**config.mk**
```make
export PLATFORM = asap7
export DESIGN_NAME = hazard_sched
export DESIGN_NICKNAME = d
export VERILOG_FILES = /design/src/rtl/hazard_pkg.sv /design/src/rtl/hazard_overlap.sv /design/src/rtl/hazard_sched.sv
export SDC_FILE = /design/constraint.sdc
export NUM_CORES = 1
export LEC_CHECK = 0
export ABC_AREA = 1
export BUFFER_PORTS_ARGS = -buffer_cell BUFx2_ASAP7_75t_R
export CAP_MARGIN = 20
export CORE_ASPECT_RATIO = 1.2
export CORE_MARGIN = 1.5
export CORE_UTILIZATION = 50
export CORNER = WC
export DETAILED_ROUTE_END_ITERATION = 10
export PLACE_DENSITY = 0.73
export SLEW_MARGIN = 10
export SYNTH_ARGS = -nofsm -noshare
export SYNTH_HDL_FRONTEND = slang
export SYNTH_SLANG_ARGS = --single-unit
```
**constraint.sdc**
```tcl
# times in ps, capacitances in fF
create_clock -name sys_clk -period 945 [get_ports sys_clk]
set_input_delay 94.5 -clock sys_clk [delete_from_list [all_inputs] [get_ports sys_clk]]
set_output_delay 94.5 -clock sys_clk [all_outputs]
set_load 1 [all_outputs]
```
**src/rtl/hazard_pkg.sv**
```systemverilog
// Shared defaults, slot-0 reset placement and FSM state type for the hazard scheduler.
package hazard_pkg;

    localparam int N_SLOTS_DEF     = 4;
    localparam int SPRITE_SZ_DEF   = 12;
    localparam int HOLD_FRAMES_DEF = 60;

    localparam logic [9:0] SLOT0_X = 10'd180;
    localparam logic [9:0] SLOT0_Y = 10'd36;

    typedef enum logic [1:0] {
        ST_IDLE = 2'd0,
        ST_SCAN = 2'd1,
        ST_HIT  = 2'd2,
        ST_HOLD = 2'd3
    } state_t;

endpackage

```
**src/rtl/hazard_overlap.sv**
```systemverilog
// Inclusive axis-aligned box overlap between the character and one hazard.
module hazard_overlap
    import hazard_pkg::*;
#(
    parameter int SPRITE_SZ = SPRITE_SZ_DEF
) (
    input  logic [9:0] i_char_x,
    input  logic [9:0] i_char_y,
    input  logic [9:0] i_haz_x,
    input  logic [9:0] i_haz_y,
    output logic       o_hit
);

    localparam logic [10:0] SZ = 11'(SPRITE_SZ);

    logic w_x_ok;
    logic w_y_ok;

    // 11-bit sums so a box near the right/bottom edge never wraps to a false hit
    assign w_x_ok = ({1'b0, i_char_x} <= {1'b0, i_haz_x} + SZ) &&
                    ({1'b0, i_haz_x}  <= {1'b0, i_char_x} + SZ);
    assign w_y_ok = ({1'b0, i_char_y} <= {1'b0, i_haz_y} + SZ) &&
                    ({1'b0, i_haz_y}  <= {1'b0, i_char_y} + SZ);
    assign o_hit  = w_x_ok && w_y_ok;

endmodule

```
**src/rtl/hazard_sched.sv**
```systemverilog
// Per-frame hazard collision scan with death pulse and frame-counted lockout.
//   state | meaning
//   IDLE  | waiting for frame_tick
//   SCAN  | testing one slot per cycle, lowest index first
//   HIT   | one-cycle death pulse, clears the hitting slot
//   HOLD  | dead; counts frame ticks down to zero
module hazard_sched
    import hazard_pkg::*;
#(
    parameter int N_SLOTS     = N_SLOTS_DEF,
    parameter int SPRITE_SZ   = SPRITE_SZ_DEF,
    parameter int HOLD_FRAMES = HOLD_FRAMES_DEF,
    parameter int IW          = (N_SLOTS > 1) ? $clog2(N_SLOTS) : 1
) (
    input  logic          sys_clk,
    input  logic          RST,
    input  logic          frame_tick,
    input  logic [9:0]    char_X,
    input  logic [9:0]    char_Y,
    input  logic [9:0]    bg_pos,
    input  logic          slot_wr_en,
    input  logic [IW-1:0] slot_wr_idx,
    input  logic [9:0]    slot_wr_x,
    input  logic [9:0]    slot_wr_y,
    input  logic          slot_wr_act,
    input  logic [IW-1:0] slot_rd_idx,
    output logic [9:0]    slot_rd_x,
    output logic [9:0]    slot_rd_y,
    output logic          slot_rd_en,
    output logic          death,
    output logic          dead,
    output logic [IW-1:0] hit_idx,
    output logic          busy
);

    localparam int CW = (HOLD_FRAMES > 0) ? $clog2(HOLD_FRAMES + 1) : 1;

    state_t              r_state;
    state_t              w_next;
    logic [IW-1:0]       r_idx;
    logic [CW-1:0]       r_cnt;
    logic                r_dead;
    logic [IW-1:0]       r_hit_idx;
    logic [9:0]          r_x [N_SLOTS];
    logic [9:0]          r_y [N_SLOTS];
    logic [N_SLOTS-1:0]  r_act;

    logic w_overlap;
    logic w_hit;
    logic w_last;
    logic w_cnt_end;

    hazard_overlap #(
        .SPRITE_SZ (SPRITE_SZ)
    ) u_overlap (
        .i_char_x (char_X),
        .i_char_y (char_Y),
        .i_haz_x  (r_x[r_idx]),
        .i_haz_y  (r_y[r_idx]),
        .o_hit    (w_overlap)
    );

    assign w_hit     = r_act[r_idx] && w_overlap;
    assign w_last    = (r_idx == IW'(N_SLOTS - 1));
    assign w_cnt_end = (r_cnt <= CW'(1));

    always_ff @(posedge sys_clk or posedge RST) begin
        if (RST) r_state <= ST_IDLE;
        else     r_state <= w_next;
    end

    always_comb begin
        w_next = r_state;
        case (r_state)
            ST_IDLE: if (frame_tick) w_next = ST_SCAN;
            ST_SCAN: begin
                if (w_hit)       w_next = ST_HIT;
                else if (w_last) w_next = ST_IDLE;
            end
            ST_HIT:  w_next = ST_HOLD;
            ST_HOLD: if (frame_tick && w_cnt_end) w_next = ST_IDLE;
            default: w_next = ST_IDLE;
        endcase
    end

    always_ff @(posedge sys_clk or posedge RST) begin
        if (RST) begin
            r_idx     <= '0;
            r_cnt     <= '0;
            r_dead    <= 1'b0;
            r_hit_idx <= '0;
        end else begin
            case (r_state)
                ST_IDLE: if (frame_tick) r_idx <= '0;
                ST_SCAN: if (!w_hit) r_idx <= w_last ? '0 : r_idx + 1'b1;
                ST_HIT: begin
                    r_hit_idx <= r_idx;
                    r_dead    <= 1'b1;
                    r_cnt     <= CW'(HOLD_FRAMES);
                end
                ST_HOLD: begin
                    if (frame_tick) begin
                        r_cnt <= w_cnt_end ? '0 : r_cnt - 1'b1;
                        if (w_cnt_end) r_dead <= 1'b0;
                    end
                end
                default: r_idx <= '0;
            endcase
        end
    end

    // The config write comes after the hit clear so a same-slot write survives
    always_ff @(posedge sys_clk or posedge RST) begin
        if (RST) begin
            for (int i = 0; i < N_SLOTS; i++) begin
                r_x[i]   <= (i == 0) ? SLOT0_X : 10'd0;
                r_y[i]   <= (i == 0) ? SLOT0_Y : 10'd0;
                r_act[i] <= (i == 0);
            end
        end else begin
            if (r_state == ST_HIT) r_act[r_idx] <= 1'b0;
            if (slot_wr_en) begin
                r_x[slot_wr_idx]   <= slot_wr_x;
                r_y[slot_wr_idx]   <= slot_wr_y;
                r_act[slot_wr_idx] <= slot_wr_act;
            end
        end
    end

    assign slot_rd_x  = r_x[slot_rd_idx] - bg_pos;
    assign slot_rd_y  = r_y[slot_rd_idx];
    assign slot_rd_en = r_act[slot_rd_idx];
    assign death      = (r_state == ST_HIT);
    assign busy       = (r_state == ST_SCAN) || (r_state == ST_HIT);
    assign dead       = r_dead;
    assign hit_idx    = r_hit_idx;

endmodule

```
==> impl_results.md, run 1 <==
- Starting Density: 0.507
- Setup violations, final: 0
- Initial DRC Count: 232
- Most used DFF post-synth: DFFASRHQNx1
- Area grow syn2layout: 8.13%
- Hold Path Class: primary input to register
- Worst EP required: 851 ps
- Async S/R FF share, synth: 1.00
- VDD IR-drop max: 1.81 mV
- Syn. warnings: 1
- Slew @ Worst Pin: 260 ps
- Worst setup SP type: register
- Max-cap violations: 0
- Site row count: 66
- Num CTS Buffers: 9
- Layout cell share with drive strength beyond 1: 0.177
- Sequential Area: 36.8 um^2
- Io pins: 85
- Dpl ws: 102 ps
- Post-CTS Setup Bufs: 0
- Final critical-path share of the clock period: 0.914
- Number of global-route vias before repair: 8739
- Final Net Count: 1344
- Wire per inst: 1.90 um
- Total core area: 267 um^2
- Commonest non-fill, non-tap cell in the layout: NOR2x1
- Fmax: 1160 MHz
- Tmin final: 863 ps
- Post-Syn Area per Cell: 0.119 um^2
- Final wirelength: 2690 um
- Most frequent cells in the layout: NOR2x1 (198), AO21x1 (166), INVx1 (152)
- Largest net degree at the start of global routing: 52
- Relative slew margins: 0.187
- Die Height: 21.0 um
- HPWL Detailed: 2120 um
- Max-slew violations: 0
- Worst Path Arrival: 769 ps
- Worst reg2reg startpoint: r_idx[0]
- Number of port buffers: 84
- Gr ovfl total: 0
- Hold Startpoint: slot_wr_act
- Final WS setup: 81.5 ps
- Crit path kind: register to output pin
- Launch point of the worst path: r_x[30]
- Crit-path max FO: 3
- Antenna-violating nets left: 0
- CTS tree: done
- Die Span X: 18.0 um
- Status: complete, no violations
- Via count: 9591
- Filler Cell Count: 1550
- CTS Sinks: 97
- Clock latency on the worst-skew pair: 101 ps
- Global-route wire length before repair: 4390 um
- RSZ-0062 raised after global routing: false
- Critical Path End Type: output pin
- Clock Path Buffers: 2
- Hold Fails Final Rpt: 0
- # hold bufs at CTS: 0
- Worst Skew: 9.56 ps
- Tot GR Track Use: 0.0885
- TritonRoute pass-1 iters: 3
- LEAKAGE: 1250 nW
- Setup tns final: 0 ps
- Multi-input gate area: 84.5 um^2
- H-tree depth: 3
- Cts repair resizes: 0
- DR vias/cell: 6.77
- CTS root buf: BUFx4
- Synth Register Bits: 97
- DRC: 0
- Clock-pin slew on the worst setup and hold paths: 50 ps
- Placer Congestion: 0.577
- Die ar.: 378 um^2
- Seq/Total Area, Yosys: 0.272
- PwrDens: 3810 nW/um^2
- Syn Inst Count: 1132
- Netlist cell types: 40
- Ant diodes: 0
- Setup slack, reg-to-reg: 97 ps
- Mapped Area: 135 um^2
layout make-up:
type | count | share of cell area
Timing Repair Buffer | 99 | 0.0503
Sequential cell | 97 | 0.252
Multi-Input combinational cell | 814 | 0.578
Inverter | 162 | 0.0512
Tap cell | 132 | 0.0263
Clock inverter | 4 | 0.00429
Clock buffer | 12 | 0.00918
Tie cell | 97 | 0.0290
routing by layer:
metal | up-vias | track usage | wire length, um
M6 | 0 | 0 | 0
M3 | 485 | 0.184 | 1370
M4 | 60 | 0.0165 | 239
M1 | 3797 | - | -
M7 | - | 0 | 0
M2 | 5249 | 0.208 | 1010
M5 | 0 | 0.0199 | 75
logic make-up (layout without fill, tap and decap cells):
family,Yosys count,in the layout,share of synthesized area
adder cells (fa/ha/maj),10,10,0.0124
other,1,97,0.000324
AND/OR/NAND/NOR,437,437,0.321
AO/OA/AOI/OAI,343,343,0.263
flip-flops,97,97,0.272
buffers and inverters,220,277,0.102
XOR/XNOR,24,24,0.0285
critical path: stages, from the launching register on:
cell	delay, ps
DFFASRHQNx1	115
OA21x2	45
AO32x1	53
NAND2x1	25
FAx1	35
FAx1	60
FAx1	54
FAx1	67
MAJx2	53
NAND2x1	17
AO21x1	33
AO22x1	40
XOR2x2	49
BUFx2	27
sequential cells by signal (all words and copies together), names as in the netlist:
| signal | cells |
|---|---|
| dead | 1 |
| r_act | 4 |
| r_x | 40 |
| r_state | 2 |
| r_cnt | 6 |
| r_idx | 2 |
| hit_idx | 2 |
| r_y | 40 |
path summary, 6_finish.rpt:
check                               endpoint  cells after the start
worst max register to register    r_state[1]                     15
max in group asynchronous            r_x[35]                      3
worst min register to register      r_cnt[3]                      1
worst min-delay path                r_act[1]                      2
worst max-delay path            slot_rd_x[9]                     13
min in group asynchronous             r_y[5]                      2
synthesized netlist by cell type, types with 6 or more instances:
master         n  share of area
NOR2x1       198           0.13
AO21x1       166           0.11
INVx1        154          0.050
NAND2x1      124          0.080
DFFASRHQNx1   97           0.27
OAI21x1       80          0.069
AOI21x1       69          0.060
BUFx2         43          0.023
AND2x2        22          0.014
NAND3x1       22          0.026
XOR2x2        20          0.024
NAND2x2       19          0.020
NOR3x1        17          0.020
NOR2x2        14          0.015
AND3x1        10         0.0065
BUFx12f       10          0.019
OA21x2         8         0.0060
INVx2          6         0.0026
stage by stage:
| step | total power [mW] | instance area (um^2) | utilization | hold WS [ps] | cells |
|---|---|---|---|---|---|
| after floorplan | 0.477 | 139 | - | 87.9 | 1228 |
| final | 0.558 | 146 | 0.548 | 22.9 | 1417 |
| after global routing | 0.584 | 146 | 0.548 | 16.7 | 1417 |
| after detailed placement | 0.504 | 144 | 0.541 | 92.7 | 1401 |
| after global placement | 0.500 | 144 | 0.541 | 92.0 | 1401 |
| after CTS | 0.559 | 146 | 0.548 | 22.3 | 1417 |
report_power, final:
| group | switching [mW] | internal [mW] | leakage [nW] |
|---|---|---|---|
| clock network | 0.0344 | 0.0221 | 29.6 |
| registers | 0.0253 | 0.107 | 227 |
| logic | 0.225 | 0.142 | 997 |
No activity file was read; power rests on OpenSTA's default activity.
==> run 2: changes to the inputs <==
CTS_BUF_LIST = BUFx8_ASAP7_75t_R   (was default)
==> run 2 against run 1 <==
Total power grew 2.2%. Clock skew shrank 4.3 ps. Global-route usage hardly changed. Non-clock buffer count unchanged. Clock power increased by 21%. Die area did not move. Cell count did not move. Via count shrank 0.14%. Worst hold slack better by 26 ps. Wire length barely moved. Maximum frequency up 1.8%. Setup slack better by 15 ps. Critical path type is now register to register. Critical endpoint is now r_state[0]. Highest routed layer unchanged.
==> impl_results.md, run 2 (synthesized netlist as in run 1, its figures left out) <==
- Finished Layout Cells: 1417 (unchanged)
- Core Util, Final: 0.551 (was 0.548)
- Via count: 9578 (was 9591)
- LEAKAGE: 1270 nW (was 1250 nW)
- Final Net Count: 1344 (unchanged)
- DR vias/cell: 6.76 (was 6.77)
- Clock Path Buffers: 2 (unchanged)
- Final wirelength: 2690 um (about the same)
- Switching power: 286 uW (was 285 uW)
- Io pins: 85 (unchanged)
- Clock Power Share: 0.120 (was 0.101)
- Cts repair resizes: 0 (unchanged)
- Die Height: 21.0 um (unchanged)
- CTS Sinks: 97 (unchanged)
- VDD IR-drop max: 1.82 mV (was 1.81 mV)
- Setup violations, final: 0 (unchanged)
- Hold Path Class: primary input to register (unchanged)
- Tmin final: 849 ps (was 863 ps)
- Hold Startpoint: slot_wr_x[8] (was slot_wr_act)
- Status: complete, no violations (unchanged)
- Placer Congestion: 0.577 (unchanged)
- Logic pwr share: 0.646 (was 0.660)
- CTS tree: done (unchanged)
- Switching Fraction: 0.501 (was 0.511)
- Relative slew margins: 0.185 (was 0.187)
- WL M3: 1380 um (was 1370 um)
- Initial DRC Count: 245 (was 232)
- Worst EP required: 1000 ps (was 851 ps)
- TritonRoute pass-1 iters: 3 (unchanged)
- RSZ-0062 raised after global routing: false (unchanged)
- Worst setup SP type: register (unchanged)
- Commonest non-fill, non-tap cell in the layout: NOR2x1 (unchanged)
- Final critical-path share of the clock period: 0.898 (was 0.914)
- Most frequent cells in the layout: NOR2x1 (198), AO21x1 (166), INVx1 (153) (was NOR2x1 (198), AO21x1 (166), INVx1 (152))
- Clock-pin slew on the worst setup and hold paths: 29 ps (was 50 ps)
- Slew @ Worst Pin: 261 ps (was 260 ps)
- CTS root buf: BUFx8 (was BUFx4)
- DRT M2 WL: 1010 um (about the same)
- # hold bufs at CTS: 0 (unchanged)
- H-tree depth: 3 (unchanged)
- Fmax: 1180 MHz (was 1160 MHz)
- Worst Path Arrival: 904 ps (was 769 ps)
- Setup tns final: 0 ps (unchanged)
- Gr ovfl total: 0 (unchanged)
- Multi-input gate area: 84.5 um^2 (unchanged)
- Global-route wire length before repair: 4400 um (was 4390 um)
- Post-CTS Setup Bufs: 0 (unchanged)
- HPWL Detailed: 2120 um (unchanged)
- Crit-path max FO: 31 (was 3)
- Antenna-violating nets left: 0 (unchanged)
- Hold Fails Final Rpt: 0 (unchanged)
- PwrDens: 3880 nW/um^2 (was 3810 nW/um^2)
- Ant diodes: 0 (unchanged)
- Site row count: 66 (unchanged)
- Die ar.: 378 um^2 (unchanged)
- Number of port buffers: 84 (unchanged)
- Critical Path End Type: register (was output pin)
- Clock latency on the worst-skew pair: 81 ps (was 101 ps)
- Worst reg2reg startpoint: r_idx[0] (unchanged)
- Largest net degree at the start of global routing: 52 (unchanged)
- Num CTS Buffers: 9 (unchanged)
- Max-slew violations: 0 (unchanged)
- Tot GR Track Use: 0.0888 (was 0.0885)
- Dpl ws: 102 ps (unchanged)
- Filler Cell Count: 1548 (was 1550)
- Number of global-route vias before repair: 8763 (was 8739)
- Max-cap violations: 0 (unchanged)
- Worst Skew: 5.21 ps (was 9.56 ps)
- Int Pwr: 283 uW (was 271 uW)
- Biggest regs: r_x: 40 flops, r_y: 40 flops, r_cnt: 6 flops (unchanged)
- M4 routed WL: 231 um (was 239 um)
- Cell count after placement: 1401 (unchanged)
- Layout cell share with drive strength beyond 1: 0.176 (was 0.177)
- Final WS setup: 96.4 ps (was 81.5 ps)
- Starting Density: 0.507 (unchanged)
- Hold Slack: 48.6 ps (was 22.9 ps)
- DRC: 0 (unchanged)
- Launch point of the worst path: r_idx[0] (was r_x[30])
- Sequential Area: 36.8 um^2 (unchanged)
- Area grow syn2layout: 8.60% (was 8.13%)
- Wire per inst: 1.90 um (about the same)
- Crit path kind: register to register (was register to output pin)
- Die Span X: 18.0 um (unchanged)
- Flop pwr share: 0.234 (was 0.239)
- Total core area: 267 um^2 (unchanged)
-- run 2: metrics by stage --
| step | power, mW | instance area [um^2] |
|---|---|---|
| detailed placement | 0.504 | 144 |
| finish | 0.570 | 147 |
| global route | 0.597 | 147 |
| CTS | 0.572 | 147 |
| global placement | 0.500 | 144 |
| floorplan | 0.477 | 139 |
-- run 2: area by class of cell --
| cell class | instances | share of cell area |
|---|---|---|
| tie cells | 97 | 0.0289 |
| well taps | 132 | 0.0262 |
| multi-input cells | 814 | 0.576 |
| clock inverters | 5 | 0.00457 |
| repair buffers | 99 | 0.0501 |
| clock buffers | 11 | 0.0131 |
| inverters | 162 | 0.0510 |
| flip-flops and latches | 97 | 0.251 |
-- run 2: path summary, 6_finish.rpt --
| kind | to | slack [ps] | cells after the start |
|---|---|---|---|
| worst max-delay path | r_state[0] | 96 | 17 |
| max in group asynchronous | r_x[35] | 667 | 3 |
| worst min register to register | r_cnt[3] | 92 | 1 |
| worst max register to register | r_state[0] | 96 | 17 |
| min in group asynchronous | r_y[5] | 51 | 2 |
| worst min-delay path | r_x[18] | 49 | 2 |
-- run 2: metal layers --
layer  up-vias  GRT usage  share of wire
M6           0          0              0
M4          60     0.0165          0.086
M7           -          0              0
M5           0     0.0203          0.028
M1        3797          -              -
M2        5236      0.208           0.37
M3         485      0.186           0.51
-- run 2: power groups by stage --
stage / registers, mW / logic [mW] / clock network [mW]
6_report: 0.134 / 0.368 / 0.0683
5_1_grt: 0.135 / 0.389 / 0.0720
2_1_floorplan: 0.130 / 0.347 / 0
4_1_cts: 0.134 / 0.370 / 0.0688
3_5_place_dp: 0.135 / 0.369 / 0
3_3_place_gp: 0.135 / 0.365 / 0
-- run 2: worst max-delay path, stage by stage, from the launching register on --
cell and delay, ps:
DFFASRHQNx1 160, BUFx3 125, NOR2x1 47, INVx1 23, AOI21x1 20, INVx1 33
NAND2x2 30, NAND2x1 45, NOR3x2 51, AOI21x1 41, NAND2x1 24, NAND3x1 39
NOR3x1 36, INVx1 28, NAND2x2 22, AOI21x1 30, OAI21x1 25, NAND2x2 22
==> run 3: changes to the inputs <==
==> constraint.sdc (replaced) <==
# times in ps, capacitances in fF
create_clock -name sys_clk -period 945 [get_ports sys_clk]
set_input_delay 0 -clock sys_clk [delete_from_list [all_inputs] [get_ports sys_clk]]
set_output_delay 0 -clock sys_clk [all_outputs]
set_load 1 [all_outputs]
==> run 3 against run 2 <==
Global-route usage about the same. Sequential power about the same. Total power shrank 0.35%. Via count is 2.4% higher. Combinational power is essentially flat. Worst hold slack got worse by 43 ps. Cell count is 3.0% higher. Critical path type unchanged. Critical endpoint unchanged.
==> impl_results.md, run 3 (synthesized netlist as in run 1, its figures left out) <==
- DR vias/cell: 6.73 (was 6.76)
- Final wirelength: 2750 um (was 2690 um)
- CTS tree: done (unchanged)
- Crit-path max FO: 29 (was 31)
- Logic pwr share: 0.653 (was 0.646)
- Worst r2r path cells: 15 (was 17)
- Ant diodes: 0 (unchanged)
- Commonest non-fill, non-tap cell in the layout: NOR2x1 (unchanged)
- Hold path depth: 4 (was 2)
- Most frequent cells in the layout: NOR2x1 (198), AO21x1 (166), INVx1 (153) (unchanged)
- PwrDens: 3800 nW/um^2 (was 3880 nW/um^2)
- H-tree depth: 3 (unchanged)
- Initial DRC Count: 143 (was 245)
- Worst reg2reg startpoint: r_idx[0] (unchanged)
- Clock Path Buffers: 2 (unchanged)
- Gr ovfl total: 0 (unchanged)
- Worst Path Arrival: 876 ps (was 904 ps)
- Clock-pin slew on the worst setup and hold paths: 28 ps (was 29 ps)
- Worst path cell trace: BUFx3, NOR2x1, OAI21x1, NAND2x2, OAI21x1, NOR3x2, AOI21x1, NAND2x1, NAND3x1, NOR3x1, INVx1, NAND2x2, AOI21x1, OAI21x1, NAND2x2 (was BUFx3, NOR2x1, INVx1, AOI21x1, INVx1, NAND2x2, NAND2x1, NOR3x2, AOI21x1, NAND2x1, NAND3x1, NOR3x1, INVx1, NAND2x2, AOI21x1, OAI21x1, NAND2x2)
- Setup crit end: r_state[0] (unchanged)
- DRC: 0 (unchanged)
- Setup tns final: 0 ps (unchanged)
- TritonRoute pass-1 iters: 4 (was 3)
- Num CTS Buffers: 9 (unchanged)
- Sequential Area: 36.8 um^2 (unchanged)
- Status: complete, no violations (unchanged)
- Site row count: 66 (unchanged)
- Dpl ws: 122 ps (was 102 ps)
- Critical Path End Type: register (unchanged)
- Tmin final: 822 ps (was 849 ps)
- Final critical-path share of the clock period: 0.870 (was 0.898)
- Worst setup SP type: register (unchanged)
- CP peak stage delay: 147 ps (was 160 ps)
- Slew @ Worst Pin: 213 ps (was 261 ps)
- Number of global-route vias before repair: 9075 (was 8763)
- Layout cell share with drive strength beyond 1: 0.202 (was 0.176)
- Die ar.: 378 um^2 (unchanged)
- LEAKAGE: 1300 nW (was 1270 nW)
- Clock latency on the worst-skew pair: 81 ps (about the same)
- Switching Fraction: 0.502 (was 0.501)
- Reg-to-reg endpoint: r_state[0] (unchanged)
- CTS Sinks: 97 (unchanged)
- Total core area: 267 um^2 (unchanged)
- Worst EP required: 999 ps (was 1000 ps)
- Setup slack, reg-to-reg: 123 ps (was 96 ps)
- RSZ-0062 raised after global routing: false (unchanged)
- Global-route wire length before repair: 4420 um (was 4400 um)
- Slowest stage cell, crit path: DFFASRHQNx1 (unchanged)
- Clock Power Share: 0.113 (was 0.120)
- Setup violations, final: 0 (unchanged)
- Tot GR Track Use: 0.0892 (was 0.0888)
- CTS root buf: BUFx8 (unchanged)
- Max-slew violations: 0 (unchanged)
- Filler Cell Count: 1506 (was 1548)
- Final Net Count: 1387 (was 1344)
- Fmax: 1220 MHz (was 1180 MHz)
- Placer Congestion: 0.579 (was 0.577)
- Hold Path Class: primary input to register (unchanged)
- Area grow syn2layout: 10.6% (was 8.60%)
- Die Span X: 18.0 um (unchanged)
- Worst Skew: 5.97 ps (was 5.21 ps)
- Hold Fails Final Rpt: 0 (unchanged)
- Crit path kind: register to register (unchanged)
- Number of port buffers: 84 (unchanged)
- Final WS setup: 123 ps (was 96.4 ps)
- Max-cap violations: 0 (unchanged)
- Switching power: 285 uW (was 286 uW)
- Via count: 9812 (was 9578)
- Hold Slack: 5.84 ps (was 48.6 ps)
- Io pins: 85 (unchanged)
- Wire per inst: 1.88 um (was 1.90 um)
- Antenna-violating nets left: 0 (unchanged)
- HPWL Detailed: 2120 um (about the same)
- Biggest regs: r_x: 40 flops, r_y: 40 flops, r_cnt: 6 flops (unchanged)
- Relative slew margins: 0.334 (was 0.185)
- Tot Pwr: 568 uW (was 570 uW)
- VDD IR-drop max: 2.00 mV (was 1.82 mV)
- Launch point of the worst path: r_idx[0] (unchanged)
- Core Util, Final: 0.561 (was 0.551)
- Flop pwr share: 0.234 (about the same)
- Largest net degree at the start of global routing: 51 (was 52)
- Die Height: 21.0 um (unchanged)
- Int Pwr: 282 uW (was 283 uW)
- Multi-input gate area: 84.5 um^2 (unchanged)
- Starting Density: 0.507 (unchanged)
## run 3: through the flow
| stage | cells | area (um^2) |
|---|---|---|
| after floorplan | 1228 | 139 |
| after global placement | 1399 | 144 |
| after detailed placement | 1399 | 144 |
| after CTS | 1459 | 149 |
| after global routing | 1459 | 149 |
| final | 1459 | 149 |
## run 3: final cells by class
class | instances | share of cell area
tie | 97 | 0.0284
tap | 132 | 0.0258
inverter | 162 | 0.0501
clock inverter | 5 | 0.00263
multi-input combinational | 814 | 0.565
timing repair buffer | 142 | 0.0700
clock buffer | 10 | 0.0117
sequential | 97 | 0.246
## run 3: worst min path at each step
stage | from | to | slack (ps)
final | slot_wr_y[9] | r_y[9] | 6
after global routing | slot_wr_y[8] | r_y[38] | 5
after CTS | slot_wr_y[8] | r_y[28] | 5
after detailed placement | slot_wr_x[7] | r_x[27] | 43
after global placement | slot_wr_y[8] | r_y[28] | 43
after floorplan | slot_wr_x[8] | r_x[8] | 11
## run 3: what timing repair did
action,in CTS,in global routing
setup buffers,0,0
hold buffers,45,0
endpoints found under the hold margin,132,0
resized for setup,0,0
## run 3: critical path, delay by kind of cell, from the launching register on
| kind | cells | cell delay (ps) |
|---|---|---|
| DFF | 1 | 147 |
| buffers and inverters | 2 | 146 |
| AOI/OAI and AO/OA | 5 | 195 |
| and+or+nand+nor | 8 | 293 |
## run 3: power by group through the flow
stage	clock network, mW	registers, mW	logic (mW)
floorplan	0	0.130	0.347
global placement	0	0.134	0.366
detailed placement	0	0.135	0.369
CTS	0.0643	0.133	0.373
global route	0.0669	0.135	0.391
finish	0.0641	0.133	0.371
## run 3: metal layers
metal	vias to the layer above	global-route usage	wire, um
M1	3881	-	-
M2	5365	0.206	1020
M3	497	0.190	1410
M4	69	0.0166	249
M5	0	0.0186	69
M6	0	0	0
M7	-	0	0
